[config.mk]
export PLATFORM = ihp-sg13g2
export DESIGN_NAME = keyboard_mk2
export DESIGN_NICKNAME = d
export VERILOG_FILES = /design/src/rtl/keyboard_mk2.sv
export SDC_FILE = /design/constraint.sdc
export NUM_CORES = 2
export LEC_CHECK = 0
export BUFFER_PORTS_ARGS = -buffer_cell sg13g2_buf_2
export CAP_MARGIN = 20
export CORE_ASPECT_RATIO = 1.5
export CORE_MARGIN = 20
export CORE_UTILIZATION = 51
export CTS_CLUSTER_DIAMETER = 150
export DETAILED_ROUTE_END_ITERATION = 10
export HOLD_SLACK_MARGIN = 0.15
export PLACE_DENSITY = 0.7
export SYNTH_ARGS = -nofsm -noshare
export SYNTH_HDL_FRONTEND = slang
export SYNTH_SLANG_ARGS = --single-unit
export TNS_END_PERCENT = 5
[constraint.sdc]
create_clock -name clk -period 28.5 [get_ports clk]
set_input_delay 1.425 -clock clk [delete_from_list [all_inputs] [get_ports clk]]
set_output_delay 1.425 -clock clk [all_outputs]
set_load 0.03 [all_outputs]
[src/rtl/keyboard_mk2.sv]
// Scancode-to-matrix keyboard front end: loadable scancode map, aliased matrix counts,
// modifier/alpha/turbo state, typematic repeat and a buffered event FIFO.
module keyboard_mk2 #(
    parameter int SCAN_W     = 7,
    parameter int NUM_KEYS   = 48,
    parameter int KIDX_W     = 6,
    parameter int NUM_MODS   = 4,
    parameter logic [NUM_MODS*8-1:0] MOD_CODES = {8'h3a, 8'h3d, 8'h34, 8'h0f},
    parameter logic [SCAN_W-1:0] ALPHA_CODE = 7'h48,
    parameter logic [SCAN_W-1:0] TURBO_CODE = 7'h40,
    parameter int FIFO_DEPTH = 8,
    parameter int REP_FIRST  = 1023,
    parameter int REP_NEXT   = 255
) (
    input  logic                clk,
    input  logic                reset,
    input  logic [SCAN_W-1:0]   scancode,
    input  logic                trigger,
    input  logic                pressed,
    input  logic                keyboard_block,
    input  logic                tick,
    input  logic                map_we,
    input  logic [SCAN_W-1:0]   map_addr,
    input  logic [KIDX_W:0]     map_data,
    output logic [NUM_KEYS-1:0] key_state,
    output logic [NUM_MODS-1:0] mod_state,
    output logic                alpha_state,
    output logic                turbo_state,
    output logic                ev_valid,
    input  logic                ev_ready,
    output logic [SCAN_W-1:0]   ev_code,
    output logic [NUM_MODS-1:0] ev_mods,
    output logic                ev_repeat,
    output logic                ev_overflow,
    input  logic                ovf_clr
);
    localparam int NCODES = 2 ** SCAN_W;
    localparam int EV_W   = 1 + NUM_MODS + SCAN_W;
    localparam int PTR_W  = $clog2(FIFO_DEPTH);
    localparam int CNT_W  = PTR_W + 1;
    localparam int REP_W  = $clog2(REP_FIRST + 1);
    localparam logic [KIDX_W:0]  NK       = KIDX_W'(NUM_KEYS);
    localparam logic [REP_W-1:0] REP_F    = REP_W'(REP_FIRST);
    localparam logic [REP_W-1:0] REP_N    = REP_W'(REP_NEXT);
    localparam logic [CNT_W-1:0] FULL_CNT = CNT_W'(FIFO_DEPTH);

    logic [KIDX_W:0]     r_map [NCODES];
    logic [NCODES-1:0]   r_held;
    logic [1:0]          r_cnt [NUM_KEYS];
    logic [NUM_MODS-1:0] r_mod;
    logic                r_alpha;
    logic                r_turbo;
    logic                r_rep_armed;
    logic [SCAN_W-1:0]   r_rep_code;
    logic [REP_W-1:0]    r_rep_cnt;
    logic [EV_W-1:0]     r_mem [FIFO_DEPTH];
    logic [PTR_W-1:0]    r_wptr;
    logic [PTR_W-1:0]    r_rptr;
    logic [CNT_W-1:0]    r_count;
    logic                r_ovf;

    logic                w_new_make;
    logic                w_break;
    logic [NUM_MODS-1:0] w_mod_hit;
    logic                w_is_alpha;
    logic                w_is_turbo;
    logic                w_special;
    logic [KIDX_W-1:0]   w_idx;
    logic                w_map_ok;
    logic                w_rep_fire;
    logic                w_push;
    logic [EV_W-1:0]     w_push_data;
    logic                w_pop;
    logic                w_full;
    logic                w_do_push;
    logic                w_drop;
    logic [NUM_KEYS-1:0] w_keys;

    // Map lookups read the registered table, so a same-cycle map write is not seen.
    always_comb begin
        w_new_make = trigger & pressed & ~r_held[scancode];
        w_break    = trigger & ~pressed & r_held[scancode];
        w_mod_hit  = '0;
        for (int k = 0; k < NUM_MODS; k++)
            w_mod_hit[k] = (scancode == MOD_CODES[(NUM_MODS-1-k)*8 +: SCAN_W]);
        w_is_alpha = (scancode == ALPHA_CODE);
        w_is_turbo = (scancode == TURBO_CODE);
        w_special  = (|w_mod_hit) | w_is_alpha | w_is_turbo;
        w_idx      = r_map[scancode][KIDX_W-1:0];
        w_map_ok   = r_map[scancode][KIDX_W] && ({1'b0, w_idx} < NK);
        w_rep_fire = ~trigger & tick & r_rep_armed & (r_rep_cnt == REP_W'(1));
        w_push      = 1'b0;
        w_push_data = '0;
        if (w_new_make && !w_special) begin
            w_push      = 1'b1;
            w_push_data = {1'b0, r_mod, scancode};
        end else if (w_rep_fire) begin
            w_push      = 1'b1;
            w_push_data = {1'b1, r_mod, r_rep_code};
        end
        w_pop     = (r_count != '0) & ev_ready;
        w_full    = (r_count == FULL_CNT);
        w_do_push = w_push & (~w_full | w_pop);
        w_drop    = w_push & w_full & ~w_pop;
        w_keys    = '0;
        for (int k = 0; k < NUM_KEYS; k++)
            w_keys[k] = (r_cnt[k] != 2'd0);
    end

    always_ff @(posedge clk or posedge reset) begin
        if (reset) begin
            for (int i = 0; i < NCODES; i++) r_map[i] <= '0;
            for (int k = 0; k < NUM_KEYS; k++) r_cnt[k] <= 2'd0;
            r_held      <= '0;
            r_mod       <= '0;
            r_alpha     <= 1'b0;
            r_turbo     <= 1'b0;
            r_rep_armed <= 1'b0;
            r_rep_code  <= '0;
            r_rep_cnt   <= '0;
            r_wptr      <= '0;
            r_rptr      <= '0;
            r_count     <= '0;
            r_ovf       <= 1'b0;
        end else begin
            if (map_we) r_map[map_addr] <= map_data;
            if (w_new_make) begin
                r_held[scancode] <= 1'b1;
                r_mod <= r_mod | w_mod_hit;
                if (w_is_alpha) r_alpha <= 1'b1;
                if (w_is_turbo) r_turbo <= ~r_turbo;
                if (w_map_ok && !keyboard_block && r_cnt[w_idx] != 2'd3)
                    r_cnt[w_idx] <= r_cnt[w_idx] + 2'd1;
                if (!w_special) begin
                    r_rep_armed <= 1'b1;
                    r_rep_code  <= scancode;
                    r_rep_cnt   <= REP_F;
                end
            end else if (w_break) begin
                r_held[scancode] <= 1'b0;
                r_mod <= r_mod & ~w_mod_hit;
                if (w_is_alpha) r_alpha <= 1'b0;
                if (w_map_ok && r_cnt[w_idx] != 2'd0)
                    r_cnt[w_idx] <= r_cnt[w_idx] - 2'd1;
                if (r_rep_armed && r_rep_code == scancode) r_rep_armed <= 1'b0;
            end else if (!trigger && tick && r_rep_armed) begin
                r_rep_cnt <= w_rep_fire ? REP_N : r_rep_cnt - REP_W'(1);
            end
            if (w_do_push) r_wptr <= r_wptr + PTR_W'(1);
            if (w_pop) r_rptr <= r_rptr + PTR_W'(1);
            if (w_do_push && !w_pop) r_count <= r_count + CNT_W'(1);
            else if (w_pop && !w_do_push) r_count <= r_count - CNT_W'(1);
            // A drop wins over a simultaneous clear so the loss is never hidden.
            if (w_drop) r_ovf <= 1'b1;
            else if (ovf_clr) r_ovf <= 1'b0;
        end
    end

    always_ff @(posedge clk) begin
        if (w_do_push) r_mem[r_wptr] <= w_push_data;
    end

    assign key_state   = w_keys;
    assign mod_state   = r_mod;
    assign alpha_state = r_alpha;
    assign turbo_state = r_turbo;
    assign ev_valid    = (r_count != '0);
    assign ev_overflow = r_ovf;
    assign {ev_repeat, ev_mods, ev_code} = ev_valid ? r_mem[r_rptr] : '0;
endmodule

[ihp-sg13g2_excerpts/config.mk]
# Excerpt of ihp-sg13g2/config.mk
# A value set with ?= is a default, which the design's own settings replace.
export DONT_USE_CELLS += \
sg13g2_lgcp_1 \
sg13g2_sighold \
sg13g2_slgcp_1 \
sg13g2_dfrbp_2
export IO_PLACER_V ?= Metal2
export IO_PLACER_H ?= Metal3
export CORE_MARGIN ?= 17.5
export PLACE_DENSITY ?= 0.65
export MIN_ROUTING_LAYER    ?= Metal2
export MAX_ROUTING_LAYER    ?= Metal5
[ihp-sg13g2_excerpts/tech.lef]
# Excerpt of ihp-sg13g2/lef/sg13g2_tech.lef
LAYER Metal2
  TYPE ROUTING ;
  DIRECTION VERTICAL ;
  PITCH 0.48 ;
  WIDTH 0.20 ;
END Metal2
LAYER Metal3
  TYPE ROUTING ;
  DIRECTION HORIZONTAL ;
  PITCH 0.42 ;
  WIDTH 0.20 ;
END Metal3
LAYER Metal4
  TYPE ROUTING ;
  DIRECTION VERTICAL ;
  PITCH 0.48 ;
  WIDTH 0.20 ;
END Metal4
LAYER Metal5
  TYPE ROUTING ;
  DIRECTION HORIZONTAL ;
  PITCH 0.42 ;
  WIDTH 0.20 ;
END Metal5
# Excerpt of ihp-sg13g2/lef/sg13g2_stdcell.lef
SITE CoreSite
  CLASS CORE ;
  SIZE 0.48 BY 3.78 ;
END CoreSite
[ihp-sg13g2_excerpts/setRC.tcl]
# Excerpt of ihp-sg13g2/setRC.tcl
# kohm/um and pF/um, for estimates until the routed wires are extracted.
set_layer_rc -layer Metal2 -resistance 2.53519E-03 -capacitance 1.69121E-04
set_layer_rc -layer Metal3 -resistance 1.54329E-03 -capacitance 1.82832E-04
set_layer_rc -layer Metal4 -resistance 6.31424E-04 -capacitance 1.66454E-04
set_layer_rc -layer Metal5 -resistance 6.84051E-04 -capacitance 8.57431E-05
set_wire_rc -signal -resistance 2.07259E-03 -capacitance 1.73072E-04
set_wire_rc -clock -resistance 2.48603E-03 -capacitance 1.44812E-04
[ihp-sg13g2_excerpts/cells.lib]
/* Excerpt of the cell library that the flow read, with its values unchanged. Cells: for some kinds
   of gate, the type with the most total area after synthesis. Some cells of the worst setup path
   after layout are included. Some of that path's arcs have their delay table, in full. Where
   several tables fit an arc's edges, the slowest sets its delay; tables that set no delay on this
   path are left out. Further tables are examples, with their first few index points only. Other
   cells, attributes and tables are omitted. */
/* ihp-sg13g2/lib/sg13g2_stdcell_typ_1p20V_25C.lib */
library (sg13g2_stdcell_typ_1p20V_25C) {
  delay_model : table_lookup;
  capacitive_load_unit (1,pf);
  leakage_power_unit : "1pW";
  time_unit : "1ns";
  voltage_unit : "1V";
  nom_temperature : 25;
  nom_voltage : 1.2;
  operating_conditions (sg13g2_stdcell_typ_1p20V_25C) {
    process : 1;
    temperature : 25;
    voltage : 1.2;
  }
  power_lut_template (POWER_7x7ds1) {
    variable_1 : input_transition_time;
    variable_2 : total_output_net_capacitance;
  }
  lu_table_template (TIMING_DELAY_7x7ds1) {
    variable_1 : input_net_transition;
    variable_2 : total_output_net_capacitance;
  }
  power_lut_template (passive_POWER_7x1ds1) {
    variable_1 : input_transition_time;
  }
  cell (sg13g2_a22oi_1) {
    area : 10.8486;
    pin (Y) {
      direction : "output";
      function : "!((A1*A2)+(B1*B2))";
      timing () {
        related_pin : "A1";
        timing_sense : negative_unate;
        timing_type : combinational;
        when : "(A2 * B1)";
        cell_fall (TIMING_DELAY_7x7ds1) {
          index_1 ("0.0186, 0.0966, 0.174, 0.3294, 0.6408, 1.263, 2.5074");
          index_2 ("0.001, 0.0234, 0.039, 0.0648, 0.108, 0.18, 0.3");
          values ( \
            "0.0444888, 0.13967, 0.203851, 0.309468, 0.486088, 0.779738, 1.26916", \
            "0.0760862, 0.181709, 0.246306, 0.351995, 0.528418, 0.822452, 1.31172", \
            "0.0964667, 0.219119, 0.286968, 0.394017, 0.570446, 0.864198, 1.35382", \
            "0.125164, 0.278817, 0.357611, 0.473245, 0.653671, 0.947439, 1.43627", \
            "0.165257, 0.368365, 0.467166, 0.605635, 0.80794, 1.11461, 1.60538", \
            "0.218782, 0.495993, 0.626001, 0.805434, 1.05386, 1.40935, 1.93562", \
            "0.289321, 0.667657, 0.847273, 1.08691, 1.41549, 1.86299, 2.49097" \
          );
        }
      }
    }
    pin (A1) {
      direction : "input";
      capacitance : 0.00310361;
      rise_capacitance : 0.00308057;
      fall_capacitance : 0.00312665;
    }
    pin (A2) {
      direction : "input";
      capacitance : 0.00309569;
      rise_capacitance : 0.00314706;
      fall_capacitance : 0.00304433;
    }
    pin (B1) {
      direction : "input";
      capacitance : 0.00303787;
      rise_capacitance : 0.00317505;
      fall_capacitance : 0.0029007;
    }
    pin (B2) {
      direction : "input";
      capacitance : 0.00301539;
      rise_capacitance : 0.00307879;
      fall_capacitance : 0.002952;
    }
  }
  cell (sg13g2_buf_1) {
    area : 7.2576;
    cell_leakage_power : 110.317;
    pin (X) {
      direction : "output";
      function : "A";
    }
    pin (A) {
      direction : "input";
      capacitance : 0.00226339;
      rise_capacitance : 0.00229273;
      fall_capacitance : 0.00223405;
    }
  }
  cell (sg13g2_buf_2) {
    area : 9.072;
    pin (X) {
      direction : "output";
      function : "A";
      timing () {
        related_pin : "A";
        timing_sense : positive_unate;
        timing_type : combinational;
        cell_rise (TIMING_DELAY_7x7ds1) {
          index_1 ("0.0186, 0.0966, 0.174, 0.3294, 0.6408, 1.263, 2.5074");
          index_2 ("0.001, 0.0468, 0.078, 0.1296, 0.216, 0.36, 0.6");
          values ( \
            "0.0560683, 0.126202, 0.169967, 0.241918, 0.362315, 0.562233, 0.895548", \
            "0.0935084, 0.164723, 0.20844, 0.280341, 0.400506, 0.601202, 0.934418", \
            "0.117733, 0.190429, 0.234213, 0.306203, 0.42641, 0.626761, 0.960431", \
            "0.152792, 0.229717, 0.272788, 0.344359, 0.46425, 0.664215, 0.997503", \
            "0.200937, 0.287749, 0.330368, 0.401223, 0.520785, 0.719891, 1.05289", \
            "0.26609, 0.368462, 0.411913, 0.48229, 0.601108, 0.800279, 1.13212", \
            "0.354724, 0.48041, 0.528316, 0.600564, 0.719995, 0.917843, 1.24889" \
          );
        }
      }
    }
    pin (A) {
      direction : "input";
      capacitance : 0.00261926;
      rise_capacitance : 0.002663;
      fall_capacitance : 0.00257552;
    }
  }
  cell (sg13g2_dfrbpq_1) {
    area : 48.9888;
    cell_leakage_power : 510.516;
    pin (Q) {
      direction : "output";
      function : "IQ";
    }
    pin (CLK) {
      direction : "input";
      capacitance : 0.00276968;
      rise_capacitance : 0.00296935;
      fall_capacitance : 0.00253673;
      internal_power () {
        rise_power (passive_POWER_7x1ds1) {
          index_1 ("0.0186, 0.0966, 0.174");
          values ( \
            "0.0110468, 0.0106605, 0.0106869" \
          );
        }
      }
    }
    pin (D) {
      direction : "input";
      capacitance : 0.00141962;
      rise_capacitance : 0.00140953;
      fall_capacitance : 0.00142972;
    }
    pin (RESET_B) {
      direction : "input";
      capacitance : 0.00508666;
      rise_capacitance : 0.00509659;
      fall_capacitance : 0.00507838;
    }
    ff (IQ,IQN) {
      clear : "RESET_B'";
      clocked_on : "CLK";
      next_state : "D";
    }
  }
  cell (sg13g2_mux2_1) {
    area : 18.144;
    cell_leakage_power : 246.339;
    pin (X) {
      direction : "output";
      function : "(!S*A0)+(S*A1)";
      timing () {
        related_pin : "S";
        timing_sense : negative_unate;
        timing_type : combinational;
        when : "(A0 * !A1)";
        cell_rise (TIMING_DELAY_7x7ds1) {
          index_1 ("0.0186, 0.0966, 0.174, 0.3294, 0.6408, 1.263, 2.5074");
          index_2 ("0.001, 0.0234, 0.039, 0.0648, 0.108, 0.18, 0.3");
          values ( \
            "0.115562, 0.184804, 0.228487, 0.300162, 0.420002, 0.619189, 0.950864", \
            "0.148863, 0.218209, 0.261906, 0.333675, 0.453421, 0.652689, 0.984593", \
            "0.169573, 0.238893, 0.282511, 0.354227, 0.473924, 0.673092, 1.00505", \
            "0.198968, 0.268352, 0.312032, 0.383808, 0.503451, 0.702602, 1.03451", \
            "0.239616, 0.309238, 0.352924, 0.424786, 0.544443, 0.743686, 1.07545", \
            "0.291374, 0.361519, 0.405289, 0.477068, 0.596893, 0.796155, 1.12786", \
            "0.354329, 0.426147, 0.46997, 0.541779, 0.661602, 0.861093, 1.19323" \
          );
        }
      }
      internal_power () {
        related_pin : "S";
        rise_power (POWER_7x7ds1) {
          index_1 ("0.0186, 0.0966");
          index_2 ("0.001, 0.0234, 0.039");
          values ( \
            "0.00907677, 0.00945737, 0.00948487", \
            "0.00898543, 0.00934673, 0.00940513" \
          );
        }
      }
    }
    pin (A0) {
      direction : "input";
      capacitance : 0.00278055;
      rise_capacitance : 0.00282301;
      fall_capacitance : 0.00273808;
    }
    pin (A1) {
      direction : "input";
      capacitance : 0.00288461;
      rise_capacitance : 0.0029269;
      fall_capacitance : 0.00284232;
    }
    pin (S) {
      direction : "input";
      capacitance : 0.00505031;
      rise_capacitance : 0.00509659;
      fall_capacitance : 0.00500403;
    }
  }
}
== Cells and area after synthesis, for the excerpt's cell types ==
Instances and area
  dfrbpq_1: number 1246, total area 61040.0 µm²
  mux2_1: number 1258, total area 22825.2 µm²
  buf_1: number 355, total area 2576.4 µm²
  buf_2: number 63, total area 571.5 µm²
  a22oi_1: number 40, total area 433.9 µm²
  other types (33): number 1494, total area 23402.1 µm²
  all cells: number 4456, total area 110849.3 µm²

== Slew, load and delay along the final worst setup path ==
With extracted wires. A load is pins plus wire; the timer also models wire resistance, so a delay can differ from the table's value at that load.
Launch
  path kind: in2reg
  arrival at the input port: 1.4250 ns
Arc by arc
  buf_2: arc A->X, edges rise->rise, wire delay to the input 0.0002 ns, slew at the input 0.0004 ns, fanout 7, output load 0.0653 pF, arc delay 0.1418 ns, output arrival 1.5670 ns
  buf_1: arc A->X, edges rise->rise, wire delay to the input 0.0013 ns, slew at the input 0.1388 ns, fanout 7, output load 0.0734 pF, arc delay 0.2988 ns, output arrival 1.8670 ns
  buf_1: arc A->X, edges rise->rise, wire delay to the input 0.0031 ns, slew at the input 0.3026 ns, fanout 6, output load 0.0718 pF, arc delay 0.3298 ns, output arrival 2.1999 ns
  buf_1: arc A->X, edges rise->rise, wire delay to the input 0.0039 ns, slew at the input 0.2967 ns, fanout 8, output load 0.0700 pF, arc delay 0.3245 ns, output arrival 2.5283 ns
  buf_1: arc A->X, edges rise->rise, wire delay to the input 0.0020 ns, slew at the input 0.2890 ns, fanout 8, output load 0.0826 pF, arc delay 0.3578 ns, output arrival 2.8882 ns
  buf_1: arc A->X, edges rise->rise, wire delay to the input 0.0026 ns, slew at the input 0.3398 ns, fanout 7, output load 0.0811 pF, arc delay 0.3635 ns, output arrival 3.2543 ns
  mux4_1: arc S0->X, edges rise->fall, wire delay to the input 0.0009 ns, slew at the input 0.3335 ns, fanout 1, output load 0.0111 pF, arc delay 0.3337 ns, output arrival 3.5889 ns
  mux2_1: arc A0->X, edges fall->fall, wire delay to the input 0.0002 ns, slew at the input 0.0670 ns, fanout 1, output load 0.0061 pF, arc delay 0.1339 ns, output arrival 3.7231 ns
  a22oi_1: arc B1->Y, edges fall->rise, wire delay to the input 0.0001 ns, slew at the input 0.0433 ns, fanout 1, output load 0.0049 pF, arc delay 0.0902 ns, output arrival 3.8133 ns
  nand4_1: arc D->Y, edges rise->fall, wire delay to the input 0.0000 ns, slew at the input 0.1138 ns, fanout 1, output load 0.0356 pF, arc delay 0.3910 ns, output arrival 4.2044 ns
  nand4_1: arc A->Y, edges fall->rise, wire delay to the input 0.0018 ns, slew at the input 0.4702 ns, fanout 5, output load 0.0511 pF, arc delay 0.3732 ns, output arrival 4.5793 ns
  buf_1: arc A->X, edges rise->rise, wire delay to the input 0.0037 ns, slew at the input 0.2999 ns, fanout 7, output load 0.0282 pF, arc delay 0.2100 ns, output arrival 4.7930 ns
  [2 not listed]
  mux4_1: arc S0->X, edges rise->fall, wire delay to the input 0.0005 ns, slew at the input 0.2229 ns, fanout 1, output load 0.0048 pF, arc delay 0.2849 ns, output arrival 5.5557 ns
  mux2_1: arc A0->X, edges fall->fall, wire delay to the input 0.0000 ns, slew at the input 0.0465 ns, fanout 1, output load 0.0037 pF, arc delay 0.1176 ns, output arrival 5.6733 ns
  a22oi_1: arc B2->Y, edges fall->rise, wire delay to the input 0.0000 ns, slew at the input 0.0371 ns, fanout 1, output load 0.0038 pF, arc delay 0.0720 ns, output arrival 5.7453 ns
  and2_1: arc B->X, edges rise->rise, wire delay to the input 0.0000 ns, slew at the input 0.0827 ns, fanout 2, output load 0.0077 pF, arc delay 0.1169 ns, output arrival 5.8622 ns
  a22oi_1: arc A1->Y, edges rise->fall, wire delay to the input 0.0000 ns, slew at the input 0.0446 ns, fanout 1, output load 0.0053 pF, arc delay 0.0739 ns, output arrival 5.9362 ns
  o21ai_1: arc A2->Y, edges fall->rise, wire delay to the input 0.0001 ns, slew at the input 0.0731 ns, fanout 6, output load 0.0244 pF, arc delay 0.2483 ns, output arrival 6.1845 ns
  buf_1: arc A->X, edges rise->rise, wire delay to the input 0.0001 ns, slew at the input 0.2663 ns, fanout 7, output load 0.0259 pF, arc delay 0.1964 ns, output arrival 6.3809 ns
  buf_1: arc A->X, edges rise->rise, wire delay to the input 0.0000 ns, slew at the input 0.1128 ns, fanout 8, output load 0.0417 pF, arc delay 0.2040 ns, output arrival 6.5850 ns
  buf_1: arc A->X, edges rise->rise, wire delay to the input 0.0015 ns, slew at the input 0.1750 ns, fanout 6, output load 0.0305 pF, arc delay 0.1905 ns, output arrival 6.7770 ns
  buf_1: arc A->X, edges rise->rise, wire delay to the input 0.0004 ns, slew at the input 0.1307 ns, fanout 8, output load 0.0369 pF, arc delay 0.1962 ns, output arrival 6.9736 ns
  nand4_1: arc B->Y, edges rise->fall, wire delay to the input 0.0000 ns, slew at the input 0.1560 ns, fanout 2, output load 0.0131 pF, arc delay 0.2157 ns, output arrival 7.1894 ns
  mux2_1: arc S->X, edges fall->rise, wire delay to the input 0.0001 ns, slew at the input 0.1903 ns, fanout 1, output load 0.0044 pF, arc delay 0.1830 ns, output arrival 7.3726 ns
At the end point
  data arrival time: 7.3726 ns
  data required time: 28.8056 ns
  path slack: 21.4330 ns

==> summary.md <==
| Metric | Value |
|---|---|
| Status | finished, violations left |
| Failing checks | max-fanout violations |
| Commonest cells after routing, fill and taps aside | 1258 x mux2_1, 1246 x dfrbpq_1, 573 x buf_1, 315 x nand2_1, 293 x mux4_1 |
| Clock transition at path regs | 20 ps |
| Reg-to-Reg End | r_cnt[20] |
| PwrDens | 38.52 nW/um2 |
| Total number of yosys warnings | 1 |
| First drt pass iteration count | 5 |
| IO Port Bufs | 97 |
| VDD IR max | 0.7265 mV |
| CP arrival | 7370 ps |
| Worst min path class | reg -> reg |
| Sink Count | 1246 |
| Initial core utilization | 51.43% |
| Wire length on Metal2 | 121.7 mm |
| Largest fanout on the critical path | 8 |
| Fillers | 10390 |
| Hold Buf Count CTS | 0 |
| Fin nets | 4917 |
| Grt total ovfl | 0 |
| Peak Freq | 141.5 MHz |
| Via count | 37280 |
| Fraction of layout cells with a size suffix above 1 | 6.892% |
| First-pass GRT wire length | 323.1 mm |
| Die ar. | 257000 um2 |
| Well Taps | 0 |
| Final Hold Vio Count | 0 |
| Register Area | 61040 um2 |
| Core area | 215600 um2 |
| Cts bufs inserted | 205 |
| Area taken by multi-input logic gates | 43630 um2 |
| Fin area | 120000 um2 |
| # Post-CTS Setup Buffers | 0 |
| Startpoint Class | input port |
| Initial antenna violation count | 0 |
| Hold path cells | 1 |
| Tot GR Track Use | 10.89% |
| Slew headroom | 70.38% |
| CTS tree | done |
| Hold endpoint | turbo_state |
| CP Capture Type | flip-flop |
| Post-route setup slack | 21430 ps |
| Post-Place Worst Slack | 21060 ps |
| Setup Skew | 23.59 ps |
| Pins over their fanout limit | 1 |
| CTS root buf | buf_16 |
| Syn Area/Cell | 24.88 um2 |
| Maximum clock path buffer count | 4 |
| Synth cell types | 38 |
| Clock H-tree levels | 5 |
| IO Count | 98 |
| Setup slack, reg-to-reg | 23890 ps |
| WL Metal4 | 7.392 mm |
| Pin count of the biggest net entering global routing | 17 |
| CTS-repair resized insts | 0 |
| Row count | 150 |
| Number of vias per cell | 7.623 |
| Worst r2r src | r_map[532] |
| Post-DP Area | 110600 um2 |
| Detailed Place HPWL | 165.8 mm |
| Final period utilization | 24.80% |
| Leak pwr | 6879 nW |
| Most common cell after layout, fill and taps aside | mux2_1 |
| Minimum clock period | 7067 ps |
| Setup CP Type | in -> reg |
| 1st-iter DRT viols | 2209 |
| Ys flop type | dfrbpq_1 |
| Dpl cells | 4680 |
| Final Setup Violations | 0 |
| Number of synthesized register bits | 1246 |
| N_diodes | 0 |
| Worst Path Required | 28810 ps |
| Clock latency on the worst-skew pair | 430 ps |
| Drt drc | 0 |
| Cell Area, Synth | 110900 um2 |
| GPL Wtd Cong | 0.4883 |
| Final wirelength | 220.8 mm |
| Post-route ant nets | 0 |
| TNS Setup | 0 ps |
| DIE HEIGHT | 611.0 um |
| Slew @ Worst Pin | 742.6 ps |
| R2r worst-path depth | 18 |
| Cell count after synthesis | 4456 |
| Routed wl Metal3 | 91.69 mm |
| Hold path start | turbo_state |
| Total of max-cap violations | 0 |
| Final Max Tran Viols | 0 |
| Sequential element share of the synthesized area | 55.07% |
| Drt wl/cell | 45.16 um |
| Vias in the first global route | 39280 |
| Final Non-Filler Cells | 4890 |
| RSZ-0062 raised after global routing | no |
| Area Overhead vs Synth | 8.292% |
| Die width | 420.7 um |
## worst max path at each step
stage / from / to / cells past startpoint
2_1_floorplan: reset / ev_overflow / 1
3_3_place_gp: scancode[0] / r_cnt[31] / 26
3_5_place_dp: scancode[0] / r_cnt[25] / 26
4_1_cts: scancode[0] / r_cnt[31] / 26
5_1_grt: scancode[0] / r_cnt[31] / 26
6_report: scancode[0] / r_cnt[20] / 26
## stage by stage
step	power [mW]	hold slack [ps]	utilization [%]
after floorplan	3.091	262.2	-
after detailed placement	3.037	272.7	51.29
after global placement	3.029	270.6	51.29
after global routing	4.720	287.4	55.69
final	4.624	275.6	55.69
after CTS	4.623	281.4	55.69
## layout make-up
| type | count | share of cell area (%) |
|---|---|---|
| clock buffer | 209 | 7.897 |
| clock inverter | 1 | 0.006046 |
| inverter | 26 | 0.1270 |
| timing repair buffer | 670 | 4.197 |
| multi-input combinational | 2642 | 36.34 |
| sequential | 1246 | 50.85 |
| tie | 96 | 0.5804 |
## cells in the mapped netlist, types with 7 or more instances
cell type / number / area, um2
buf_2: 63 / 571.5
buf_8: 59 / 1392
nor2b_1: 29 / 263.1
mux4_1: 293 / 11160
a22oi_1: 40 / 433.9
nor2_1: 199 / 1444
nand2_1: 315 / 2286
buf_1: 355 / 2576
or2_1: 56 / 508.0
a221oi_1: 9 / 130.6
and4_1: 12 / 174.2
buf_16: 18 / 816.5
inv_1: 20 / 108.9
mux2_1: 1258 / 22830
nand2b_1: 53 / 480.8
and2_1: 26 / 235.9
or4_1: 14 / 203.2
o21ai_1: 155 / 1406
nor4_1: 7 / 76.20
nand4_1: 54 / 587.9
nand3_1: 28 / 254.0
buf_4: 46 / 667.7
a21oi_1: 24 / 217.7
nor3_1: 17 / 154.2
and4_2: 15 / 244.9
xnor2_1: 16 / 232.2
dfrbpq_1: 1246 / 61040
## kinds of logic after synthesis
family / count (synthesis) / share of synthesized area (%)
flip-flops: 1246 / 55.07
multiplexers: 1551 / 30.66
other: 1 / 0.006547
XOR/XNOR: 20 / 0.2619
AND/OR/NAND/NOR: 839 / 6.410
buffers and inverters: 567 / 5.572
AO/OA/AOI/OAI: 232 / 2.022
## per-layer routing
metal	share of wire, %	track usage [%]
Metal2	55	28.24
Metal5	0.023	0
Metal4	3.3	0.3307
Metal3	42	16.20
## registers in the layout, summed over array words and instances (netlist names)
name,flops
r_rep_cnt,10
r_rep_code,7
r_rptr,3
r_held,128
turbo_state,1
ev_overflow,1
r_count,4
r_cnt,96
r_mem,96
r_rep_armed,1
r_wptr,3
r_map,896
## where the power goes
group | switching (mW) | internal (mW)
combinational | 0.173 | 0.210
clock | 0.532 | 1.07
sequential | 0.0577 | 2.58
## worst max-delay path, stage by stage
cell and delay (ps):
buf_2 140, buf_1 300, buf_1 330, buf_1 320, buf_1 360, buf_1 360
mux4_1 330, mux2_1 130, a22oi_1 90, nand4_1 390, nand4_1 370, buf_1 210
buf_1 220, buf_1 260, mux4_1 280, mux2_1 120, a22oi_1 70, and2_1 120
a22oi_1 70, o21ai_1 250, buf_1 200, buf_1 200, buf_1 190, buf_1 200
nand4_1 220, mux2_1 180
Power figures use the tool's default switching activity.
